This run uses the IHP SG13G2 PDK with a modified .lib file. The gates' delay, capacitance and power values were changed, so the results differ from those of the original IHP SG13G2. The other PDK files (.lef, .gds, wire RC) are unchanged.

--- config.mk ---
export PLATFORM = ihp-sg13g2
export DESIGN_NAME = scm_1rw_burst_port
export DESIGN_NICKNAME = d
export VERILOG_FILES = /design/src/rtl/scm_1rw_burst_port.sv
export SDC_FILE = /design/constraint.sdc
export NUM_CORES = 1
export LEC_CHECK = 0
export ABC_AREA = 0
export BUFFER_PORTS_ARGS = -buffer_cell sg13g2_buf_2
export CAP_MARGIN = 10
export CORE_ASPECT_RATIO = 1.25
export CORE_MARGIN = 20
export CORE_UTILIZATION = 25
export CTS_BUF_LIST = sg13g2_buf_16
export DETAILED_ROUTE_END_ITERATION = 8
export LIB_FILES = /design/modified/sg13g2_stdcell_typ_1p20V_25C.lib
export PLACE_DENSITY = 0.49
export SLEW_MARGIN = 20
export SYNTH_ARGS = -nofsm -noshare
export SYNTH_HDL_FRONTEND = slang
export SYNTH_SLANG_ARGS = --single-unit
--- constraint.sdc ---
create_clock -name clk_i -period 3.1 [get_ports clk_i]
set_input_delay 0.31 -clock clk_i [delete_from_list [all_inputs] [get_ports clk_i]]
set_output_delay 0.31 -clock clk_i [all_outputs]
set_load 0.03 [all_outputs]
--- src/rtl/scm_1rw_burst_port.sv ---
// rtl/scm_1rw_burst_port.sv - single-port SCM controller merging word writes with a burst-read stream
//
// Owns the only address/write port of a 1RW latch-based SCM. Writes are always
// accepted and take the port. Burst reads fill a 2-entry output FIFO. The FIFO head
// drives the rd_* stream.
//
// Ports:
//   clk_i, rst_i                     clock, asynchronous active-high reset
//   req_valid_i/req_ready_o          burst request handshake
//   req_addr_i, req_len_i            burst start address, length minus one
//   abort_i                          cancel the current burst and flush buffered words
//   wr_valid_i, wr_addr_i, wr_data_i single-word write, always accepted
//   mem_we_o, mem_addr_o,
//   mem_wdata_o, mem_rdata_i         SCM port; read data is combinational from address
//   rd_valid_o/rd_ready_i,
//   rd_data_o, rd_last_o             output word stream
//   busy_o                           burst in progress (READ or DRAIN)
//   stall_cnt_o                      READ cycles without an issued read; present only
//                                    when SCM_1RW_BURST_PERF_EN is defined
module scm_1rw_burst_port #(
  parameter int WORD_WIDTH = 25,
  parameter int ROW_CNT    = 64,
  localparam int ADDR_WIDTH = $clog2(ROW_CNT)
) (
  input  logic                  clk_i,
  input  logic                  rst_i,
  input  logic                  req_valid_i,
  output logic                  req_ready_o,
  input  logic [ADDR_WIDTH-1:0] req_addr_i,
  input  logic [ADDR_WIDTH-1:0] req_len_i,
  input  logic                  abort_i,
  input  logic                  wr_valid_i,
  input  logic [ADDR_WIDTH-1:0] wr_addr_i,
  input  logic [WORD_WIDTH-1:0] wr_data_i,
  output logic                  mem_we_o,
  output logic [ADDR_WIDTH-1:0] mem_addr_o,
  output logic [WORD_WIDTH-1:0] mem_wdata_o,
  input  logic [WORD_WIDTH-1:0] mem_rdata_i,
  output logic                  rd_valid_o,
  input  logic                  rd_ready_i,
  output logic [WORD_WIDTH-1:0] rd_data_o,
  output logic                  rd_last_o,
`ifdef SCM_1RW_BURST_PERF_EN
  output logic [31:0]           stall_cnt_o,
`endif
  output logic                  busy_o
);

  typedef enum logic [1:0] {S_IDLE, S_READ, S_DRAIN} state_t;

  state_t                  state_q, state_d;
  logic [ADDR_WIDTH-1:0]   addr_q, addr_d;
  logic [ADDR_WIDTH-1:0]   cnt_q, cnt_d;
  logic                    haz_valid_q, haz_valid_d;
  logic [ADDR_WIDTH-1:0]   haz_addr_q, haz_addr_d;
  logic [1:0]              fifo_cnt_q, fifo_cnt_d;
  logic [WORD_WIDTH-1:0]   data0_q, data0_d, data1_q, data1_d;
  logic                    last0_q, last0_d, last1_q, last1_d;

  logic       pop;
  logic       fifo_full;
  logic       hazard;
  logic       issue;
  logic       req_hs;
  logic [1:0] fifo_cnt_after_pop;

  assign pop       = (fifo_cnt_q != 2'd0) && rd_ready_i;
  // A full FIFO can still take a word when its head leaves in the same cycle.
  assign fifo_full = (fifo_cnt_q == 2'd2) && !pop;
  // The SCM only shows a write one cycle later, so reading that address now would
  // return stale data.
  assign hazard    = haz_valid_q && (haz_addr_q == addr_q);
  assign issue     = (state_q == S_READ) && !wr_valid_i && !fifo_full && !hazard && !abort_i;
  assign req_hs    = (state_q == S_IDLE) && req_valid_i;
  assign fifo_cnt_after_pop = fifo_cnt_q - {1'b0, pop};

  assign mem_we_o    = wr_valid_i;
  assign mem_addr_o  = wr_valid_i ? wr_addr_i : addr_q;
  assign mem_wdata_o = wr_data_i;

  assign req_ready_o = (state_q == S_IDLE);
  assign busy_o      = (state_q == S_READ) || (state_q == S_DRAIN);
  assign rd_valid_o  = (fifo_cnt_q != 2'd0);
  assign rd_data_o   = data0_q;
  assign rd_last_o   = last0_q;

  always_comb begin
    state_d     = state_q;
    addr_d      = addr_q;
    cnt_d       = cnt_q;
    haz_valid_d = wr_valid_i;
    haz_addr_d  = wr_addr_i;
    data0_d     = data0_q;
    data1_d     = data1_q;
    last0_d     = last0_q;
    last1_d     = last1_q;
    fifo_cnt_d  = fifo_cnt_after_pop + {1'b0, issue};

    if (pop) begin
      data0_d = data1_q;
      last0_d = last1_q;
    end
    if (issue) begin
      // The new word lands behind whatever is left after this cycle's pop.
      if (fifo_cnt_after_pop == 2'd0) begin
        data0_d = mem_rdata_i;
        last0_d = (cnt_q == '0);
      end else begin
        data1_d = mem_rdata_i;
        last1_d = (cnt_q == '0);
      end
    end

    case (state_q)
      S_IDLE: begin
        if (req_valid_i) begin
          addr_d  = req_addr_i;
          cnt_d   = req_len_i;
          state_d = S_READ;
        end
      end
      S_READ: begin
        if (abort_i) begin
          state_d = S_IDLE;
        end else if (issue) begin
          addr_d = addr_q + ADDR_WIDTH'(1);
          cnt_d  = cnt_q - ADDR_WIDTH'(1);
          if (cnt_q == '0) state_d = S_DRAIN;
        end
      end
      S_DRAIN: begin
        if (abort_i || (fifo_cnt_q == 2'd0)) state_d = S_IDLE;
      end
      default: state_d = S_IDLE;
    endcase

    if (abort_i && (state_q != S_IDLE)) fifo_cnt_d = 2'd0;
  end

  always_ff @(posedge clk_i or posedge rst_i) begin
    if (rst_i) begin
      state_q     <= S_IDLE;
      addr_q      <= '0;
      cnt_q       <= '0;
      haz_valid_q <= 1'b0;
      haz_addr_q  <= '0;
      fifo_cnt_q  <= 2'd0;
      data0_q     <= '0;
      data1_q     <= '0;
      last0_q     <= 1'b0;
      last1_q     <= 1'b0;
    end else begin
      state_q     <= state_d;
      addr_q      <= addr_d;
      cnt_q       <= cnt_d;
      haz_valid_q <= haz_valid_d;
      haz_addr_q  <= haz_addr_d;
      fifo_cnt_q  <= fifo_cnt_d;
      data0_q     <= data0_d;
      data1_q     <= data1_d;
      last0_q     <= last0_d;
      last1_q     <= last1_d;
    end
  end

`ifdef SCM_1RW_BURST_PERF_EN
  logic [31:0] stall_cnt_q, stall_cnt_d;

  always_comb begin
    stall_cnt_d = stall_cnt_q;
    if (req_hs) begin
      stall_cnt_d = 32'd0;
    end else if ((state_q == S_READ) && !issue && (stall_cnt_q != 32'hFFFF_FFFF)) begin
      stall_cnt_d = stall_cnt_q + 32'd1;
    end
  end

  always_ff @(posedge clk_i or posedge rst_i) begin
    if (rst_i) stall_cnt_q <= 32'd0;
    else       stall_cnt_q <= stall_cnt_d;
  end

  assign stall_cnt_o = stall_cnt_q;
`else
  logic unused_req_hs;
  assign unused_req_hs = req_hs;
`endif

endmodule
--- ihp-sg13g2_excerpts/config.mk ---
# From ihp-sg13g2/config.mk (excerpt)
# A value set with ?= is a default, which the design's own settings replace.
export DONT_USE_CELLS += \
sg13g2_lgcp_1 \
sg13g2_sighold \
sg13g2_slgcp_1 \
sg13g2_dfrbp_2
export MIN_ROUTING_LAYER    ?= Metal2
export MAX_ROUTING_LAYER    ?= Metal5
--- ihp-sg13g2_excerpts/tech.lef ---
# From ihp-sg13g2/lef/sg13g2_tech.lef (excerpt)
LAYER Metal2
  TYPE ROUTING ;
  DIRECTION VERTICAL ;
  PITCH 0.48 ;
  WIDTH 0.20 ;
END Metal2
LAYER Metal3
  TYPE ROUTING ;
  DIRECTION HORIZONTAL ;
  PITCH 0.42 ;
  WIDTH 0.20 ;
END Metal3
LAYER Metal4
  TYPE ROUTING ;
  DIRECTION VERTICAL ;
  PITCH 0.48 ;
  WIDTH 0.20 ;
END Metal4
LAYER Metal5
  TYPE ROUTING ;
  DIRECTION HORIZONTAL ;
  PITCH 0.42 ;
  WIDTH 0.20 ;
END Metal5
# From ihp-sg13g2/lef/sg13g2_stdcell.lef (excerpt)
SITE CoreSite
  CLASS CORE ;
  SIZE 0.48 BY 3.78 ;
END CoreSite
--- ihp-sg13g2_excerpts/setRC.tcl ---
# From ihp-sg13g2/setRC.tcl (excerpt)
# Resistance in kohm and capacitance in pF, per um of wire. Final timing uses extracted values instead.
set_layer_rc -layer Metal2 -resistance 2.53519E-03 -capacitance 1.69121E-04
set_layer_rc -layer Metal3 -resistance 1.54329E-03 -capacitance 1.82832E-04
set_layer_rc -layer Metal4 -resistance 6.31424E-04 -capacitance 1.66454E-04
set_layer_rc -layer Metal5 -resistance 6.84051E-04 -capacitance 8.57431E-05
set_wire_rc -signal -resistance 2.07259E-03 -capacitance 1.73072E-04
set_wire_rc -clock -resistance 2.48603E-03 -capacitance 1.44812E-04
--- ihp-sg13g2_excerpts/modified/cells.lib ---
/* Modified .lib (not the original IHP SG13G2 values) */
/* Excerpt of the modified library that the flow read. Cells: for some kinds of gate, the type with
   the most total area after synthesis of run 1. It also covers part of the worst setup path after
   synthesis of run 1. Some of that path's arcs have their delay table, with only the index points
   near the path's slews and loads. Of an arc's conditions, only those that set its delay on the
   path are kept. Further tables are examples, with their first few index points only. Everything
   else is left out. */
/* /design/modified/sg13g2_stdcell_typ_1p20V_25C.lib (modified) */
library (sg13g2_stdcell_typ_1p20V_25C) {
  delay_model : table_lookup;
  capacitive_load_unit (1,pf);
  leakage_power_unit : "1pW";
  time_unit : "1ns";
  voltage_unit : "1V";
  nom_voltage : 1.2;
  power_lut_template (POWER_7x7ds1) {
    variable_1 : input_transition_time;
    variable_2 : total_output_net_capacitance;
  }
  lu_table_template (TIMING_DELAY_7x7ds1) {
    variable_1 : input_net_transition;
    variable_2 : total_output_net_capacitance;
  }
  power_lut_template (passive_POWER_7x1ds1) {
    variable_1 : input_transition_time;
  }
  cell (sg13g2_a21o_1) {
    area : 12.7008;
    cell_leakage_power : 294.431;
    pin (X) {
      direction : "output";
      function : "((A1*A2)+B1)";
      timing () {
        related_pin : "A1";
        timing_sense : positive_unate;
        timing_type : combinational;
        cell_rise (TIMING_DELAY_7x7ds1) {
          index_1 ("0.0186, 0.0966");
          index_2 ("0.001, 0.0234, 0.039");
          values ( \
            "0.0872302, 0.163577, 0.211111", \
            "0.125974, 0.202456, 0.249967" \
          );
        }
      }
    }
    pin (A1) {
      direction : "input";
      capacitance : 0.00252735;
      rise_capacitance : 0.00252028;
      fall_capacitance : 0.00253443;
    }
    pin (A2) {
      direction : "input";
      capacitance : 0.00261083;
      rise_capacitance : 0.00265179;
      fall_capacitance : 0.00256985;
    }
    pin (B1) {
      direction : "input";
      capacitance : 0.00244742;
      rise_capacitance : 0.00250724;
      fall_capacitance : 0.0023876;
    }
  }
  cell (sg13g2_and2_1) {
    area : 9.072;
    cell_leakage_power : 326.136;
    pin (X) {
      direction : "output";
      function : "(A*B)";
      timing () {
        related_pin : "A";
        timing_sense : positive_unate;
        timing_type : combinational;
        cell_rise (TIMING_DELAY_7x7ds1) {
          index_1 ("0.0186, 0.0966");
          index_2 ("0.001, 0.0234");
          values ( \
            "0.0629826, 0.128328", \
            "0.0935628, 0.159833" \
          );
        }
      }
    }
    pin (A) {
      direction : "input";
      capacitance : 0.00315277;
      rise_capacitance : 0.00315502;
      fall_capacitance : 0.00315052;
    }
    pin (B) {
      direction : "input";
      capacitance : 0.00314479;
      rise_capacitance : 0.00321098;
      fall_capacitance : 0.0030786;
    }
  }
  cell (sg13g2_buf_1) {
    area : 7.2576;
    cell_leakage_power : 172.095;
    pin (X) {
      direction : "output";
      function : "A";
      timing () {
        related_pin : "A";
        timing_sense : positive_unate;
        timing_type : combinational;
        cell_fall (TIMING_DELAY_7x7ds1) {
          index_1 ("0.0186, 0.0966");
          index_2 ("0.039, 0.0648, 0.108");
          values ( \
            "0.10137, 0.142119, 0.210264", \
            "0.12573, 0.166513, 0.234666" \
          );
        }
      }
      internal_power () {
        related_pin : "A";
        rise_power (POWER_7x7ds1) {
          index_1 ("0.0186, 0.0966, 0.174");
          index_2 ("0.001, 0.0234");
          values ( \
            "0.00782876, 0.00839046", \
            "0.00745698, 0.00791738", \
            "0.00750902, 0.00784677" \
          );
        }
      }
    }
    pin (A) {
      direction : "input";
      capacitance : 0.00276134;
      rise_capacitance : 0.00279713;
      fall_capacitance : 0.00272554;
    }
  }
  cell (sg13g2_dfrbpq_1) {
    area : 48.9888;
    cell_leakage_power : 791.3;
    pin (Q) {
      direction : "output";
      function : "IQ";
      timing () {
        related_pin : "CLK";
        timing_sense : non_unate;
        timing_type : rising_edge;
        cell_rise (TIMING_DELAY_7x7ds1) {
          index_1 ("0.0186, 0.0966, 0.174");
          index_2 ("0.001, 0.0234");
          values ( \
            "0.151623, 0.214909", \
            "0.188067, 0.251911", \
            "0.212965, 0.276693" \
          );
        }
      }
    }
    pin (CLK) {
      direction : "input";
      capacitance : 0.00293586;
      rise_capacitance : 0.00314751;
      fall_capacitance : 0.00268893;
      internal_power () {
        rise_power (passive_POWER_7x1ds1) {
          index_1 ("0.0186, 0.0966, 0.174");
          values ( \
            "0.0134771, 0.0130058, 0.013038" \
          );
        }
      }
    }
    pin (D) {
      direction : "input";
      capacitance : 0.0015048;
      rise_capacitance : 0.0014941;
      fall_capacitance : 0.0015155;
    }
    pin (RESET_B) {
      direction : "input";
      capacitance : 0.00539186;
      rise_capacitance : 0.00540239;
      fall_capacitance : 0.00538308;
    }
    ff (IQ,IQN) {
      clear : "RESET_B'";
      clocked_on : "CLK";
      next_state : "D";
    }
  }
  cell (sg13g2_inv_1) {
    area : 5.4432;
    cell_leakage_power : 126.636;
    pin (Y) {
      direction : "output";
      function : "!(A)";
      timing () {
        related_pin : "A";
        timing_sense : negative_unate;
        timing_type : combinational;
        cell_rise (TIMING_DELAY_7x7ds1) {
          index_1 ("0.0186, 0.0966, 0.174");
          index_2 ("0.001, 0.0234");
          values ( \
            "0.0228268, 0.0942356", \
            "0.0442151, 0.141391", \
            "0.0548998, 0.178743" \
          );
        }
      }
    }
    pin (A) {
      direction : "input";
      capacitance : 0.00318287;
      rise_capacitance : 0.00324031;
      fall_capacitance : 0.00312544;
    }
  }
  cell (sg13g2_mux2_1) {
    area : 18.144;
    cell_leakage_power : 458.191;
    pin (X) {
      direction : "output";
      function : "(!S*A0)+(S*A1)";
      timing () {
        related_pin : "S";
        timing_sense : negative_unate;
        timing_type : combinational;
        when : "(A0 * !A1)";
        cell_rise (TIMING_DELAY_7x7ds1) {
          index_1 ("0.0186, 0.0966");
          index_2 ("0.001, 0.0234");
          values ( \
            "0.091294, 0.145995", \
            "0.117602, 0.172385" \
          );
        }
      }
      internal_power () {
        related_pin : "S";
        rise_power (POWER_7x7ds1) {
          index_1 ("0.0186, 0.0966, 0.174");
          index_2 ("0.001, 0.0234");
          values ( \
            "0.0115275, 0.0120109", \
            "0.0114115, 0.0118703", \
            "0.0113719, 0.0117408" \
          );
        }
      }
    }
    pin (A0) {
      direction : "input";
      capacitance : 0.00322544;
      rise_capacitance : 0.00327469;
      fall_capacitance : 0.00317617;
    }
    pin (A1) {
      direction : "input";
      capacitance : 0.00334615;
      rise_capacitance : 0.0033952;
      fall_capacitance : 0.00329709;
    }
    pin (S) {
      direction : "input";
      capacitance : 0.00585836;
      rise_capacitance : 0.00591204;
      fall_capacitance : 0.00580467;
    }
  }
  cell (sg13g2_nand2_1) {
    area : 7.2576;
    cell_leakage_power : 99.1196;
    pin (Y) {
      direction : "output";
      function : "!(A*B)";
    }
    pin (A) {
      direction : "input";
      capacitance : 0.00354969;
      rise_capacitance : 0.003601;
      fall_capacitance : 0.00349839;
    }
    pin (B) {
      direction : "input";
      capacitance : 0.00366309;
      rise_capacitance : 0.00380812;
      fall_capacitance : 0.00351805;
    }
  }
  cell (sg13g2_nand2b_2) {
    area : 14.5152;
    pin (Y) {
      direction : "output";
      function : "!(!A_N*B)";
      timing () {
        related_pin : "A_N";
        timing_sense : positive_unate;
        timing_type : combinational;
        cell_fall (TIMING_DELAY_7x7ds1) {
          index_1 ("0.0186, 0.0966");
          index_2 ("0.001, 0.0468");
          values ( \
            "0.068213, 0.152469", \
            "0.0991335, 0.183571" \
          );
        }
      }
    }
    pin (A_N) {
      direction : "input";
      capacitance : 0.00270561;
      rise_capacitance : 0.00274547;
      fall_capacitance : 0.00266575;
    }
    pin (B) {
      direction : "input";
      capacitance : 0.00690726;
      rise_capacitance : 0.00702131;
      fall_capacitance : 0.00679322;
    }
  }
  cell (sg13g2_nand3b_1) {
    area : 12.7008;
    pin (Y) {
      direction : "output";
      function : "!(!A_N*B*C)";
      timing () {
        related_pin : "C";
        timing_sense : negative_unate;
        timing_type : combinational;
        cell_fall (TIMING_DELAY_7x7ds1) {
          index_1 ("0.0966, 0.174, 0.3294");
          index_2 ("0.001, 0.0234");
          values ( \
            "0.0690296, 0.18383", \
            "0.0825633, 0.204953", \
            "0.101454, 0.241279" \
          );
        }
      }
    }
    pin (A_N) {
      direction : "input";
      capacitance : 0.00273375;
      rise_capacitance : 0.0027706;
      fall_capacitance : 0.00269689;
    }
    pin (B) {
      direction : "input";
      capacitance : 0.0036569;
      rise_capacitance : 0.00378691;
      fall_capacitance : 0.00352688;
    }
    pin (C) {
      direction : "input";
      capacitance : 0.0036775;
      rise_capacitance : 0.00382671;
      fall_capacitance : 0.00352829;
    }
  }
  cell (sg13g2_nor2_1) {
    area : 7.2576;
    cell_leakage_power : 144.287;
    pin (Y) {
      direction : "output";
      function : "!(A+B)";
    }
    pin (A) {
      direction : "input";
      capacitance : 0.00294946;
      rise_capacitance : 0.00292181;
      fall_capacitance : 0.0029771;
    }
    pin (B) {
      direction : "input";
      capacitance : 0.00283149;
      rise_capacitance : 0.00290299;
      fall_capacitance : 0.00275998;
    }
  }
  cell (sg13g2_nor3_2) {
    area : 16.3296;
    pin (Y) {
      direction : "output";
      function : "!(A+B+C)";
      timing () {
        related_pin : "C";
        timing_sense : negative_unate;
        timing_type : combinational;
        cell_rise (TIMING_DELAY_7x7ds1) {
          index_1 ("0.0186, 0.0966");
          index_2 ("0.001, 0.0468");
          values ( \
            "0.0592613, 0.324513", \
            "0.0889951, 0.362034" \
          );
        }
      }
    }
    pin (A) {
      direction : "input";
      capacitance : 0.0055869;
      rise_capacitance : 0.00552309;
      fall_capacitance : 0.00565071;
    }
    pin (B) {
      direction : "input";
      capacitance : 0.00557925;
      rise_capacitance : 0.00557765;
      fall_capacitance : 0.00558084;
    }
    pin (C) {
      direction : "input";
      capacitance : 0.00540469;
      rise_capacitance : 0.00557086;
      fall_capacitance : 0.00523852;
    }
  }
  cell (sg13g2_o21ai_1) {
    area : 9.072;
    cell_leakage_power : 168.431;
    pin (Y) {
      direction : "output";
      function : "!((A1+A2)*B1)";
      timing () {
        related_pin : "A1";
        timing_sense : negative_unate;
        timing_type : combinational;
        cell_rise (TIMING_DELAY_7x7ds1) {
          index_1 ("0.0186, 0.0966");
          index_2 ("0.001, 0.0234, 0.039");
          values ( \
            "0.0641678, 0.214682, 0.317745", \
            "0.0915344, 0.245791, 0.349125" \
          );
        }
      }
    }
    pin (A1) {
      direction : "input";
      capacitance : 0.0034727;
      rise_capacitance : 0.00356811;
      fall_capacitance : 0.00337729;
    }
    pin (A2) {
      direction : "input";
      capacitance : 0.00344082;
      rise_capacitance : 0.00363337;
      fall_capacitance : 0.00324827;
    }
    pin (B1) {
      direction : "input";
      capacitance : 0.00330592;
      rise_capacitance : 0.00339861;
      fall_capacitance : 0.00321323;
    }
  }
  cell (sg13g2_or2_1) {
    area : 9.072;
    cell_leakage_power : 198.768;
    pin (X) {
      direction : "output";
      function : "(A+B)";
      timing () {
        related_pin : "A";
        timing_sense : positive_unate;
        timing_type : combinational;
        cell_rise (TIMING_DELAY_7x7ds1) {
          index_1 ("0.0186, 0.0966, 0.174");
          index_2 ("0.001, 0.0234, 0.039");
          values ( \
            "0.0563667, 0.122341, 0.165774", \
            "0.0935304, 0.160028, 0.203514", \
            "0.117497, 0.184864, 0.228309" \
          );
        }
      }
    }
    pin (A) {
      direction : "input";
      capacitance : 0.00259219;
      rise_capacitance : 0.00258227;
      fall_capacitance : 0.0026021;
    }
    pin (B) {
      direction : "input";
      capacitance : 0.00241198;
      rise_capacitance : 0.00246641;
      fall_capacitance : 0.00235753;
    }
  }
  cell (sg13g2_xnor2_1) {
    area : 14.5152;
    cell_leakage_power : 331.104;
    pin (Y) {
      direction : "output";
      function : "!(A^B)";
      timing () {
        related_pin : "A";
        timing_sense : non_unate;
        timing_type : combinational;
        cell_rise (TIMING_DELAY_7x7ds1) {
          index_1 ("0.0186, 0.0966");
          index_2 ("0.001, 0.0234");
          values ( \
            "0.0576599, 0.1976", \
            "0.0868541, 0.231698" \
          );
        }
      }
    }
    pin (A) {
      direction : "input";
      capacitance : 0.00607153;
      rise_capacitance : 0.00610738;
      fall_capacitance : 0.00603569;
    }
    pin (B) {
      direction : "input";
      capacitance : 0.00549537;
      rise_capacitance : 0.00551838;
      fall_capacitance : 0.00547237;
    }
  }
}
The following results are with the modified .lib, not the original.
Cells and area after synthesis of run 1, for the excerpt's cell types
Cells by type
  dfrbpq_1: count 75, area of all instances 3674.2 um2
  mux2_1: count 83, area of all instances 1506.0 um2
  buf_1: count 36, area of all instances 261.3 um2
  o21ai_1: count 18, area of all instances 163.3 um2
  a21o_1: count 10, area of all instances 127.0 um2
  nor2_1: count 17, area of all instances 123.4 um2
  nand2_1: count 14, area of all instances 101.6 um2
  xnor2_1: count 4, area of all instances 58.1 um2
  inv_1: count 8, area of all instances 43.5 um2
  and2_1: count 4, area of all instances 36.3 um2
  nor3_2: count 2, area of all instances 32.7 um2
  or2_1: count 3, area of all instances 27.2 um2
  nand3b_1: count 2, area of all instances 25.4 um2
  nand2b_2: count 1, area of all instances 14.5 um2
  types not in the excerpt (17): count 61, area of all instances 696.5 um2
  all cells: count 338, area of all instances 6890.9 um2

Cell delays on the worst setup path before layout of run 1
No wires, ideal clock.
Launch
  kind: input -> register
  input arrival: 0.3100 ns
Arcs
  buf_1: timing arc A -> X, transitions fall -> fall, slew at the input 0.0000 ns, fanout 9, output load 0.0394 pF, cell delay 0.0962 ns
  nand2b_2: timing arc A_N -> Y, transitions fall -> fall, slew at the input 0.0904 ns, fanout 10, output load 0.0306 pF, cell delay 0.1512 ns
  nor3_2: timing arc C -> Y, transitions fall -> rise, slew at the input 0.0841 ns, fanout 9, output load 0.0298 pF, cell delay 0.2552 ns
  nand3b_1: timing arc C -> Y, transitions rise -> fall, slew at the input 0.2850 ns, fanout 1, output load 0.0043 pF, cell delay 0.1161 ns
  buf_4: timing arc A -> X, transitions fall -> fall, slew at the input 0.0694 ns, fanout 8, output load 0.0554 pF, cell delay 0.0887 ns
  buf_8: timing arc A -> X, transitions fall -> fall, slew at the input 0.0404 ns, fanout 10, output load 0.0580 pF, cell delay 0.0665 ns
  mux2_1: timing arc S -> X, transitions fall -> rise, slew at the input 0.0267 ns, fanout 1, output load 0.0015 pF, cell delay 0.0952 ns
At the end point
  arrival time: 1.1790 ns
  required time: 2.9874 ns
  setup slack: 1.8084 ns

The following results are with the modified .lib, not the original.
==> results of run 1 <==
-- state kept, by name, indices dropped and copies added, names as in the netlist, 2 cells and up --
signal,cells
cnt_q,6
addr_q,6
data1_q,25
state_q,2
rd_data_o,25
fifo_cnt_q,2
haz_addr_q,6
-- cells by family (layout without fill, tap and decap cells) --
logic type / after synthesis / count (layout) / synth area share (%)
AO/OA/AOI/OAI: 48 / 48 / 7.133
XOR/XNOR: 6 / 6 / 1.264
buffers and inverters: 51 / 144 / 6.346
flip-flops: 75 / 75 / 53.32
multiplexers: 83 / 83 / 21.85
AND/OR/NAND/NOR: 75 / 75 / 10.08
-- cell type report --
cell class              count  area (um^2)
multi-input cells         212         2780
fillers                  1776        18640
inverters                   8        43.55
flip-flops and latches     75         3674
repair buffers            114        979.8
clock inverters             5        27.22
clock buffers              17        771.1
-- per-stage QoR --
| step | util, % | power, mW | cells | instance area [um^2] | worst slack [ns] |
|---|---|---|---|---|---|
| after floorplan | - | 3.060 | 338 | 6891 | 1.070 |
| after global placement | 27.78 | 3.354 | 409 | 7477 | 1.508 |
| after detailed placement | 27.78 | 3.359 | 409 | 7477 | 1.450 |
| after CTS | 30.75 | 4.835 | 431 | 8275 | 1.429 |
| after global routing | 30.75 | 4.954 | 431 | 8275 | 1.294 |
| final | 30.75 | 4.800 | 431 | 8275 | 1.472 |
-- power by group through the flow --
stage | registers [mW] | logic, mW | clock network (mW)
after floorplan | 2.46 | 0.605 | 0
after global placement | 2.36 | 0.997 | 0
after detailed placement | 2.36 | 1.00 | 0
after CTS | 2.35 | 1.01 | 1.47
after global routing | 2.38 | 1.06 | 1.51
final | 2.35 | 0.994 | 1.46
-- per-layer routing --
metal	track usage, %	part of all wire, %	routed length, um	vias to the layer above
Metal3	7.598	45	6477	40
Metal5	0	0	0	-
Metal2	10.84	54	7657	1250
Metal4	0.08369	0.83	118	0
Metal1	-	-	-	1421
-- path summary, 6_finish.rpt --
kind	slack [ns]	from	cells past startpoint	endpoint
setup / recovery	1.47	state_q[0]	7	rd_data_o[10]
hold / removal	0.24	wr_addr_i[3]	1	haz_addr_q[3]
setup reg to reg	1.47	state_q[0]	7	rd_data_o[10]
hold reg to reg	0.29	data1_q[18]	1	data1_q[18]
max in group asynchronous	1.99	rst_i	6	rd_data_o[7]
min in group asynchronous	0.46	rst_i	2	rd_data_o[24]
-- worst reg2reg max path, stage delays in order (launching register included) --
cell and delay, ns:
dfrbpq_1 0.19, nor2b_2 0.31, nand2b_2 0.10, nor3_2 0.15
nand3_1 0.28, buf_1 0.19, buf_1 0.17, mux2_1 0.13
-- cells in the final DEF, fill, tap and decap left out, types with 3 or more instances in the layout --
| cell type | netlist | routed |
|---|---|---|
| a21o_1 | 10 | 10 |
| a21oi_1 | 13 | 13 |
| a22oi_1 | 5 | 5 |
| and2_1 | 4 | 4 |
| buf_1 | 36 | 30 |
| buf_16 | 0 | 17 |
| buf_2 | 1 | 84 |
| dfrbpq_1 | 75 | 75 |
| inv_1 | 8 | 13 |
| mux2_1 | 83 | 83 |
| nand2_1 | 14 | 14 |
| nand2b_1 | 4 | 4 |
| nand3_1 | 7 | 7 |
| nor2_1 | 17 | 17 |
| nor3_1 | 3 | 3 |
| nor4_1 | 8 | 8 |
| o21ai_1 | 18 | 18 |
| or2_1 | 3 | 3 |
| xnor2_1 | 4 | 4 |
==> flow_metrics.tcl, run 1 <==
set metrics [dict create \
    synth_flop_cell "dfrbpq_1" \
    finalNetCount 502 \
    dp_hpwl_mm 11.07 \
    drcViolationCount 0 \
    post-route-period-util_pct 52.53 \
    overflow 0 \
    cp_common_cell "buf_1" \
    cts_max_level 4 \
    cp_slowest_stage_delay_ns 0.31 \
    cp_cell_sequence "nor2b_2 > nand2b_2 > nor3_2 > nand3_1 > buf_1 > buf_1 > mux2_1" \
    power.leakage_nw 2377 \
    cp-end-kind "register" \
    dr.pass1.iters 4 \
    synth.most_common_cell "mux2_1" \
    clk_latency_ns 0.15 \
    p_comb_share_pct 20.7 \
    ys_seq_area_share_pct 53.32 \
    ys_warn_count 1 \
    pwr-share-seq_pct 48.9 \
    syn_nets 412 \
    port_buffers 84 \
    synth_area_leader_cell "dfrbpq_1" \
    clkPwrFrac_pct 30.4 \
    hold_ws_ns 0.2357 \
    clockBufferDepth 2 \
    status "finished with violations" \
    yosysTopAreaCellShare_pct 53.32 \
    hold_class "input port to register" \
    maxSlewViolCount 0 \
    cts_hold_buf 0 \
    wl_per_cell_um 33.07 \
    cp_max_fo 8 \
    cts-root-buf "buf_16" \
    p_per_area_nw_per_um2 580.0 \
    path_delay_family "simple AND/OR/NAND/NOR gates" \
    grt_max_degree 17 \
    drtIter0Drc 137 \
    core-area_um2 26910 \
    fp.dieH_um 225.6 \
    ys_ff_latch 75 \
    cts_tree "built" \
    antenna_found_initial 0 \
    rows 48 \
    p_sw_mw 0.9525 \
    tightestPinTransition_ns 0.5113 \
    routed_wl_mm 14.25 \
    path_clk_slew_ns 0.02 \
    hold_viol_final 0 \
    die_w_um 188.5 \
    yosys.cell_types.count 31 \
    slew_headroom_pct 79.61 \
    critical_path_class "register to register" \
    cp.arrival_ns 1.67 \
    cts_setup_buffers 0 \
    path_buf_inv 2 \
    n_tap_cell 0 \
    swShare_pct 19.84 \
    numCtsBuffers 17 \
    track_usage_pct 4.539 \
    drive_gt1_share_pct 24.36 \
    num_vias 2711 \
    area_growth_pct 20.09 \
    synth.area.top_cells "dfrbpq_1 53%, mux2_1 22%, buf_1 3.8%, o21ai_1 2.4%, a21o_1 1.8%" \
    max_freq_mhz 614.1 \
    antenna_left 0 \
    cp_slowest_cell "nor2b_2" \
    cts.sinks 75 \
    dieArea_um2 42530 \
    required_ns 3.14 \
    io_pins 135 \
    vdd_drop_max_v 0.002269 \
    final-setup-viol-count 0 \
    cp-start-kind "register" \
    tns_ns 0 \
    intPower_mw 3.845 \
    synthTopCellsByCount "83 x mux2_1, 75 x dfrbpq_1, 36 x buf_1, 18 x o21ai_1, 17 x nor2_1" \
    skew_ns 0.004594 \
    gp_congestion 0.5148 \
    synth_area_per_cell_um2 20.39 \
    grt_pass1_wl_mm 21.41 \
    drv_fanout 1 \
    violations "max-fanout violations" \
    fin_crit_ns 1.628 \
    maxCapViolations 0 \
    synth_area_um2 6891 \
    syn_inst 338 \
    diodes 0 \
    grt_setup_unrepaired "no" \
    grt_pass1_vias 2992 \
    initial_utilization_pct 25.61 \
    viasPerCell 6.290 \
    cts_resized 0 \
]
(Power assumes the default switching activity.)
==> inputs of run 2 (changes only) <==
--- a/config.mk
+++ b/config.mk
@@ -5,7 +5,7 @@
 export SDC_FILE = /design/constraint.sdc
 export NUM_CORES = 1
 export LEC_CHECK = 0
-export ABC_AREA = 0
+export ABC_AREA = 1
 export BUFFER_PORTS_ARGS = -buffer_cell sg13g2_buf_2
 export CAP_MARGIN = 10
 export CORE_ASPECT_RATIO = 1.25
@@ -14,7 +14,7 @@
 export CTS_BUF_LIST = sg13g2_buf_16
 export DETAILED_ROUTE_END_ITERATION = 8
 export LIB_FILES = /design/modified/sg13g2_stdcell_typ_1p20V_25C.lib
-export PLACE_DENSITY = 0.49
+export PLACE_DENSITY = 0.5
 export SLEW_MARGIN = 20
 export SYNTH_ARGS = -nofsm -noshare
 export SYNTH_HDL_FRONTEND = slang
==> constraint.sdc (replaced) <==
create_clock -name clk_i -period 1.35 [get_ports clk_i]
set_input_delay 0.135 -clock clk_i [delete_from_list [all_inputs] [get_ports clk_i]]
set_output_delay 0.135 -clock clk_i [all_outputs]
set_load 0.03 [all_outputs]
The following results are with the modified .lib, not the original.
==> run 2 against run 1 <==
The flow still finishes with violations (max-fanout violations). Non-clock buffer count is 35 higher. Cell area is 8.9% higher. Worst setup slack worse by 1.4 ns. Combinational power grew to 3.0 times the previous value. Fmax is 30% higher. First-iteration DRC count is 5.8% higher. Sequential power is 140% higher. Clock power is 130% higher. Clock skew hardly changed. Critical path type unchanged. Critical endpoint is now data1_q[10]. Largest cell class unchanged. Largest power group unchanged. Highest routed layer is now Metal5.
==> flow_metrics.tcl, run 2 <==
set metrics [dict create \
    dp_hpwl_mm 12.22 \
    synthTopCellsByCount "194 x nand2_1, 75 x dfrbpq_1, 65 x nand3_1, 59 x inv_1, 58 x o21ai_1" \
    drv_fanout 1 \
    cp_max_fo 8 \
    routed-wl-metal3_mm 7.037 \
    cp_slowest_stage_delay_ns 0.20 \
    pwr-share-seq_pct 46.9 \
    synth_area_um2 7426 \
    ys_seq_area_share_pct 49.47 \
    cp_slowest_cell "dfrbpq_1" \
    drtIter0Drc 145 \
    wl_metal4_um 209 \
    diodes 0 \
    cp-start-kind "register" \
    grt_max_degree 17 \
    finalNetCount 727 \
    die_w_um 194.2 \
    synth.area.top_cells "dfrbpq_1 49%, nand2_1 19%, nand3_1 7.9%, o21ai_1 7.1%, inv_1 4.3%" \
    required_ns 1.38 \
    hold_class "input port to register" \
    tightestPinTransition_ns 0.1795 \
    port_buffers 84 \
    final-setup-viol-count 0 \
    grt_pass1_wl_mm 24.04 \
    antenna_left 0 \
    maxCapViolations 0 \
    drive_gt1_share_pct 19.97 \
    swShare_pct 23.78 \
    rows 50 \
    cp_cell_sequence "inv_2 > nand2_2 > inv_4 > nand3b_1 > inv_2 > nand3_1 > inv_2 > nand2b_2 > buf_8 > buf_2 > o21ai_1" \
    cp-end-kind "register" \
    intPower_mw 9.111 \
    groute.layer.metal3.usage_pct 8.036 \
    p_per_area_nw_per_um2 1327 \
    path_buf_inv 6 \
    gp_congestion 0.5407 \
    dpl-instance-area_um2 8179 \
    slew_headroom_pct 92.84 \
    power.leakage_nw 2514 \
    cts.sinks 75 \
    grt_setup_unrepaired "yes" \
    wl_per_cell_um 23.18 \
    n_tap_cell 0 \
    path_delay_family "buffers and inverters" \
    num_vias 3602 \
    stdcell_count 656 \
    top_usage_layer "Metal2" \
    final_cell_mix "193 x nand2_1, 95 x buf_2, 75 x dfrbpq_1, 65 x nand3_1, 62 x inv_1" \
    initial_utilization_pct 25.58 \
    grt_pass1_vias 3889 \
    track_usage_pct 4.674 \
    viasPerCell 5.491 \
    cp.arrival_ns 1.28 \
    drcViolationCount 0 \
    synth.most_common_cell "nand2_1" \
    p_comb_share_pct 25.1 \
    max_freq_mhz 799.5 \
    critical_path_class "register to register" \
    drt-metal2-wl_mm 7.946 \
    yosys.cell_types.count 22 \
    antenna_found_initial 0 \
    use_metal4_pct 0.1159 \
    finalWorstSetupSlack_ns 0.09918 \
    post-route-period-util_pct 92.65 \
    vdd_drop_max_v 0.02202 \
    synth_flop_cell "dfrbpq_1" \
    fp.dieH_um 232.7 \
    routed_wl_mm 15.21 \
    syn_inst 539 \
    skew_ns 0.004216 \
    dr.pass1.iters 5 \
    cp_common_cell "inv_2" \
    syn_nets 613 \
    tns_ns 0 \
    area_growth_pct 21.30 \
    dpl.cell_count 631 \
    cts_max_level 4 \
    fin_crit_ns 1.251 \
    core-area_um2 29030 \
    yosysTopAreaCellShare_pct 49.47 \
    cts_hold_buf 0 \
    clockBufferDepth 2 \
    clk_latency_ns 0.15 \
    overflow 0 \
    status "finished with violations" \
    cts_tree "built" \
    place_ws_ns 0.07993 \
    synth_area_per_cell_um2 13.78 \
    violations "max-fanout violations" \
    clkPwrFrac_pct 28.0 \
    final_cell_area_um2 9009 \
    grt_use_metal2_pct 10.78 \
    hold_viol_final 0 \
    io_pins 135 \
    layout_commonest_cell "nand2_1" \
    cts-root-buf "buf_16" \
    path_clk_slew_ns 0.02 \
    ys_warn_count 1 \
    dieArea_um2 45180 \
    ys_ff_latch 75 \
    p_sw_mw 2.844 \
    rrSetupSlack_ns 0.1 \
    synth_area_leader_cell "dfrbpq_1" \
    maxSlewViolCount 0 \
    numCtsBuffers 17 \
]
==> run 2: cell count changes in the layout (fill, tap and decap cells not counted), moves of 14 or more <==
cell     previous run  this run
buf_1              30        50
inv_1              13        62
mux2_1             83         4
nand2_1            14       193
nand3_1             7        65
nor2_1             17         3
o21ai_1            18        58
==> run 2: layer usage <==
layer / vias up / share of wire (%)
Metal3: 59 / 46
Metal1: 1947 / -
Metal4: 2 / 1.4
Metal5: - / 0.092
Metal2: 1594 / 52
==> run 2: layout make-up <==
cell class,instances,area (um^2)
fill,1991,20020
clock inverter,5,27.22
sequential,75,3674
timing repair buffer,149,1319
clock buffer,17,771.1
inverter,65,372.0
multi-input combinational,345,2845
==> run 2: logic make-up (layout without fill, tap and decap cells) <==
kind of cell    Yosys count  in the layout  synth area share (%)
simple gates            280            280                 29.59
xor+xnor                  1              1                0.1955
buf+inv                 119            236                 12.31
flops                    75             75                 49.47
mux                       4              4                0.9773
compound gates           60             60                 7.452
==> run 2: through the flow <==
stage | hold WS, ns | power, mW | util (%)
after global placement | 0.2138 | 8.607 | 28.18
after global routing | 0.03829 | 12.49 | 31.03
after floorplan | 0.1663 | 7.753 | -
final | 0.05683 | 11.96 | 31.03
after detailed placement | 0.2143 | 8.644 | 28.18
after CTS | 0.04036 | 12.03 | 30.93
==> run 2: power by group through the flow <==
| stage | combinational, mW | clock [mW] | sequential, mW |
|---|---|---|---|
| after global placement | 2.98 | 0 | 5.63 |
| after global routing | 3.32 | 3.47 | 5.70 |
| after floorplan | 1.88 | 0 | 5.87 |
| after detailed placement | 3.00 | 0 | 5.64 |
| after CTS | 3.02 | 3.39 | 5.62 |
| final | 3.00 | 3.34 | 5.61 |
==> run 2: path summary, 6_finish.rpt <==
path	startpoint	to	depth (start not counted)
max in group asynchronous	rst_i	rd_data_o[11]	4
hold reg to reg	cnt_q[3]	cnt_q[3]	2
hold / removal	wr_addr_i[0]	haz_addr_q[0]	1
min in group asynchronous	rst_i	data1_q[3]	2
setup reg to reg	state_q[1]	data1_q[10]	11
setup / recovery	state_q[1]	data1_q[10]	11
==> run 2: what timing repair did <==
| item | in CTS | in global routing |
|---|---|---|
| setup buffers | 0 | 3 |
| hold endpoints to repair | 0 | 0 |
| resized for setup | 0 | 3 |
| setup endpoints to repair | 0 | 32 |
==> inputs of run 3 (changes only) <==
--- a/config.mk
+++ b/config.mk
@@ -6,6 +6,7 @@
 export NUM_CORES = 1
 export LEC_CHECK = 0
 export ABC_AREA = 1
+export ABC_CLOCK_PERIOD_IN_PS = 1350
 export BUFFER_PORTS_ARGS = -buffer_cell sg13g2_buf_2
 export CAP_MARGIN = 10
 export CORE_ASPECT_RATIO = 1.25
@@ -15,6 +16,7 @@
 export DETAILED_ROUTE_END_ITERATION = 8
 export LIB_FILES = /design/modified/sg13g2_stdcell_typ_1p20V_25C.lib
 export PLACE_DENSITY = 0.5
+export SETUP_SLACK_MARGIN = 0.5
 export SLEW_MARGIN = 20
 export SYNTH_ARGS = -nofsm -noshare
 export SYNTH_HDL_FRONTEND = slang
The following results are with the modified .lib, not the original.
==> run 3 against run 2 <==
The run still ends with max-fanout violations unresolved. Critical path depth rose by 3. Sequential cell count is the same. Count of clock-buffer cells in the layout is the same. Worst setup slack improved by 0.16 ns. Global-route usage is 0.13 points higher. Cell area increased by 15%. Sequential power rose by 1%. Cell count is 9.8% higher. Register-to-register slack gained 0.16 ns. Clock skew up 0.0095 ns. Critical path type unchanged. Critical endpoint is now rd_data_o[13]. Largest power group unchanged. Highest routed layer is now Metal4.
==> flow_metrics.tcl, run 3 (synthesis gave the netlist of run 2 again) <==
set metrics [dict create \
    fp.dieH_um 232.7 \
    cp_slowest_stage_delay_ns 0.18 \
    wl_metal4_um 289 \
    final_cell_mix "147 x nand2_1, 101 x buf_2, 68 x buf_1, 65 x nand3_1, 63 x dfrbpq_1" \
    dr.pass1.iters 4 \
    area_growth_pct 38.92 \
    maxCapViolations 0 \
    dieArea_um2 45180 \
    final-setup-viol-count 0 \
    slew_headroom_pct 93.15 \
    grt_setup_unrepaired "yes" \
    core-area_um2 29030 \
    drcViolationCount 0 \
    cp-start-kind "register" \
    rows 50 \
    required_ns 1.40 \
    overflow 0 \
    grt_pass1_vias 3955 \
    cts.sinks 75 \
    gp_congestion 0.5425 \
    cts_tree "built" \
    hold_class "input port to register" \
    hold_viol_final 0 \
    clk_latency_ns 0.16 \
    die_w_um 194.2 \
    initial_utilization_pct 25.58 \
    grt_max_degree 17 \
    num_vias 3760 \
    clockBufferDepth 2 \
    cts_max_level 4 \
    ff_latch_area_um2 3696 \
    layout_commonest_cell "nand2_1" \
    vdd_drop_max_v 0.01344 \
    tightestPinTransition_ns 0.1719 \
    tns_ns 0 \
    numCtsBuffers 17 \
    path_delay_family "buffers and inverters" \
    port_buffers 84 \
    routed-wl-metal3_mm 7.343 \
    drt-metal2-wl_mm 8.841 \
    diodes 0 \
    cp-end-kind "register" \
    cp_max_fo 8 \
    dp_hpwl_mm 12.10 \
    violations "max-fanout violations" \
    antenna_found_initial 0 \
    p_per_area_nw_per_um2 1257 \
    drtIter0Drc 112 \
    antenna_left 0 \
    routed_wl_mm 16.47 \
    viasPerCell 5.222 \
    n_tap_cell 0 \
    drv_fanout 1 \
    io_pins 135 \
    finalNetCount 781 \
    cp_slowest_cell "dfrbpq_2" \
    fin_crit_ns 1.089 \
    wl_per_cell_um 22.88 \
    skew_ns 0.01375 \
    path_buf_inv 8 \
    power.leakage_nw 2388 \
    grt_pass1_wl_mm 24.57 \
    status "finished with violations" \
    critical_path_class "register to register" \
    hold_ws_ns 0.05660 \
    cp.arrival_ns 1.14 \
    cts-root-buf "buf_16" \
    max_freq_mhz 918.6 \
    drive_gt1_share_pct 33.33 \
    path_clk_slew_ns 0.02 \
    cp_common_cell "inv_2" \
    maxSlewViolCount 0 \
    track_usage_pct 4.804 \
    fillCellCount 1920 \
    cp_cell_sequence "inv_2 > nand2_2 > inv_4 > nand3b_1 > inv_2 > nand3_1 > inv_2 > buf_2 > buf_8 > buf_2 > buf_8 > nand3_1 > nand2_1 > nand2_1" \
    multiInputGateArea_um2 3034 \
    post-route-period-util_pct 80.64 \
]
[run 3: cell types whose count changed in the layout (fill, tap and decap cells not counted), sizes merged]
cell,previous run,this run
buf,166,220
inv,70,80
[run 3: layer usage]
layer   vias up  share of wire, %  GRT usage [%]
Metal5        -                 0              0
Metal4        0               1.8         0.1159
Metal3       57                45          8.036
Metal2     1624                54          11.36
Metal1     2079                 -              -
[run 3: stage by stage]
stage	power (mW)	utilization (%)	area, um^2	setup WS (ns)	instances
after floorplan	7.874	-	7568	0.1812	539
after global placement	8.656	28.19	8185	0.09471	625
after detailed placement	8.693	28.19	8185	0.07899	625
after CTS	12.52	32.91	9555	0.2700	688
after global routing	13.54	35.54	10320	0.1709	720
final	12.97	35.54	10320	0.2613	720
[run 3: repair_timing]
action	in CTS	in global routing
endpoints found under the hold margin	0	0
setup buffers	31	32
endpoints found under the setup margin	69	68
gates resized for setup	67	70
hold buffers	0	0
pin swaps	10	31
[run 3: path summary, 6_finish.rpt]
check                                  start       endpoint  slack, ns  depth (start not counted)
worst max-delay path              state_q[1]  rd_data_o[13]       0.26                         14
worst min register to register   data1_q[17]    data1_q[17]       0.27                          2
max in group asynchronous              rst_i   rd_data_o[1]       0.76                          4
worst max register to register    state_q[1]  rd_data_o[13]       0.26                         14
min in group asynchronous              rst_i  fifo_cnt_q[0]       0.20                          2
worst min-delay path            wr_addr_i[4]  haz_addr_q[4]       0.06                          1
[run 3: cell type report]
class | count | share of cell area (%)
Clock inverter | 15 | 0.7914
Sequential cell | 75 | 35.82
Multi-Input combinational cell | 345 | 29.41
Timing Repair Buffer | 203 | 22.48
Clock buffer | 17 | 7.474
Inverter | 65 | 4.027
[run 3: power by group]
group / switching, mW / internal, mW / total [mW]
logic: 1.90 / 1.99 / 3.89
registers: 0.384 / 5.28 / 5.67
clock network: 0.873 / 2.54 / 3.41
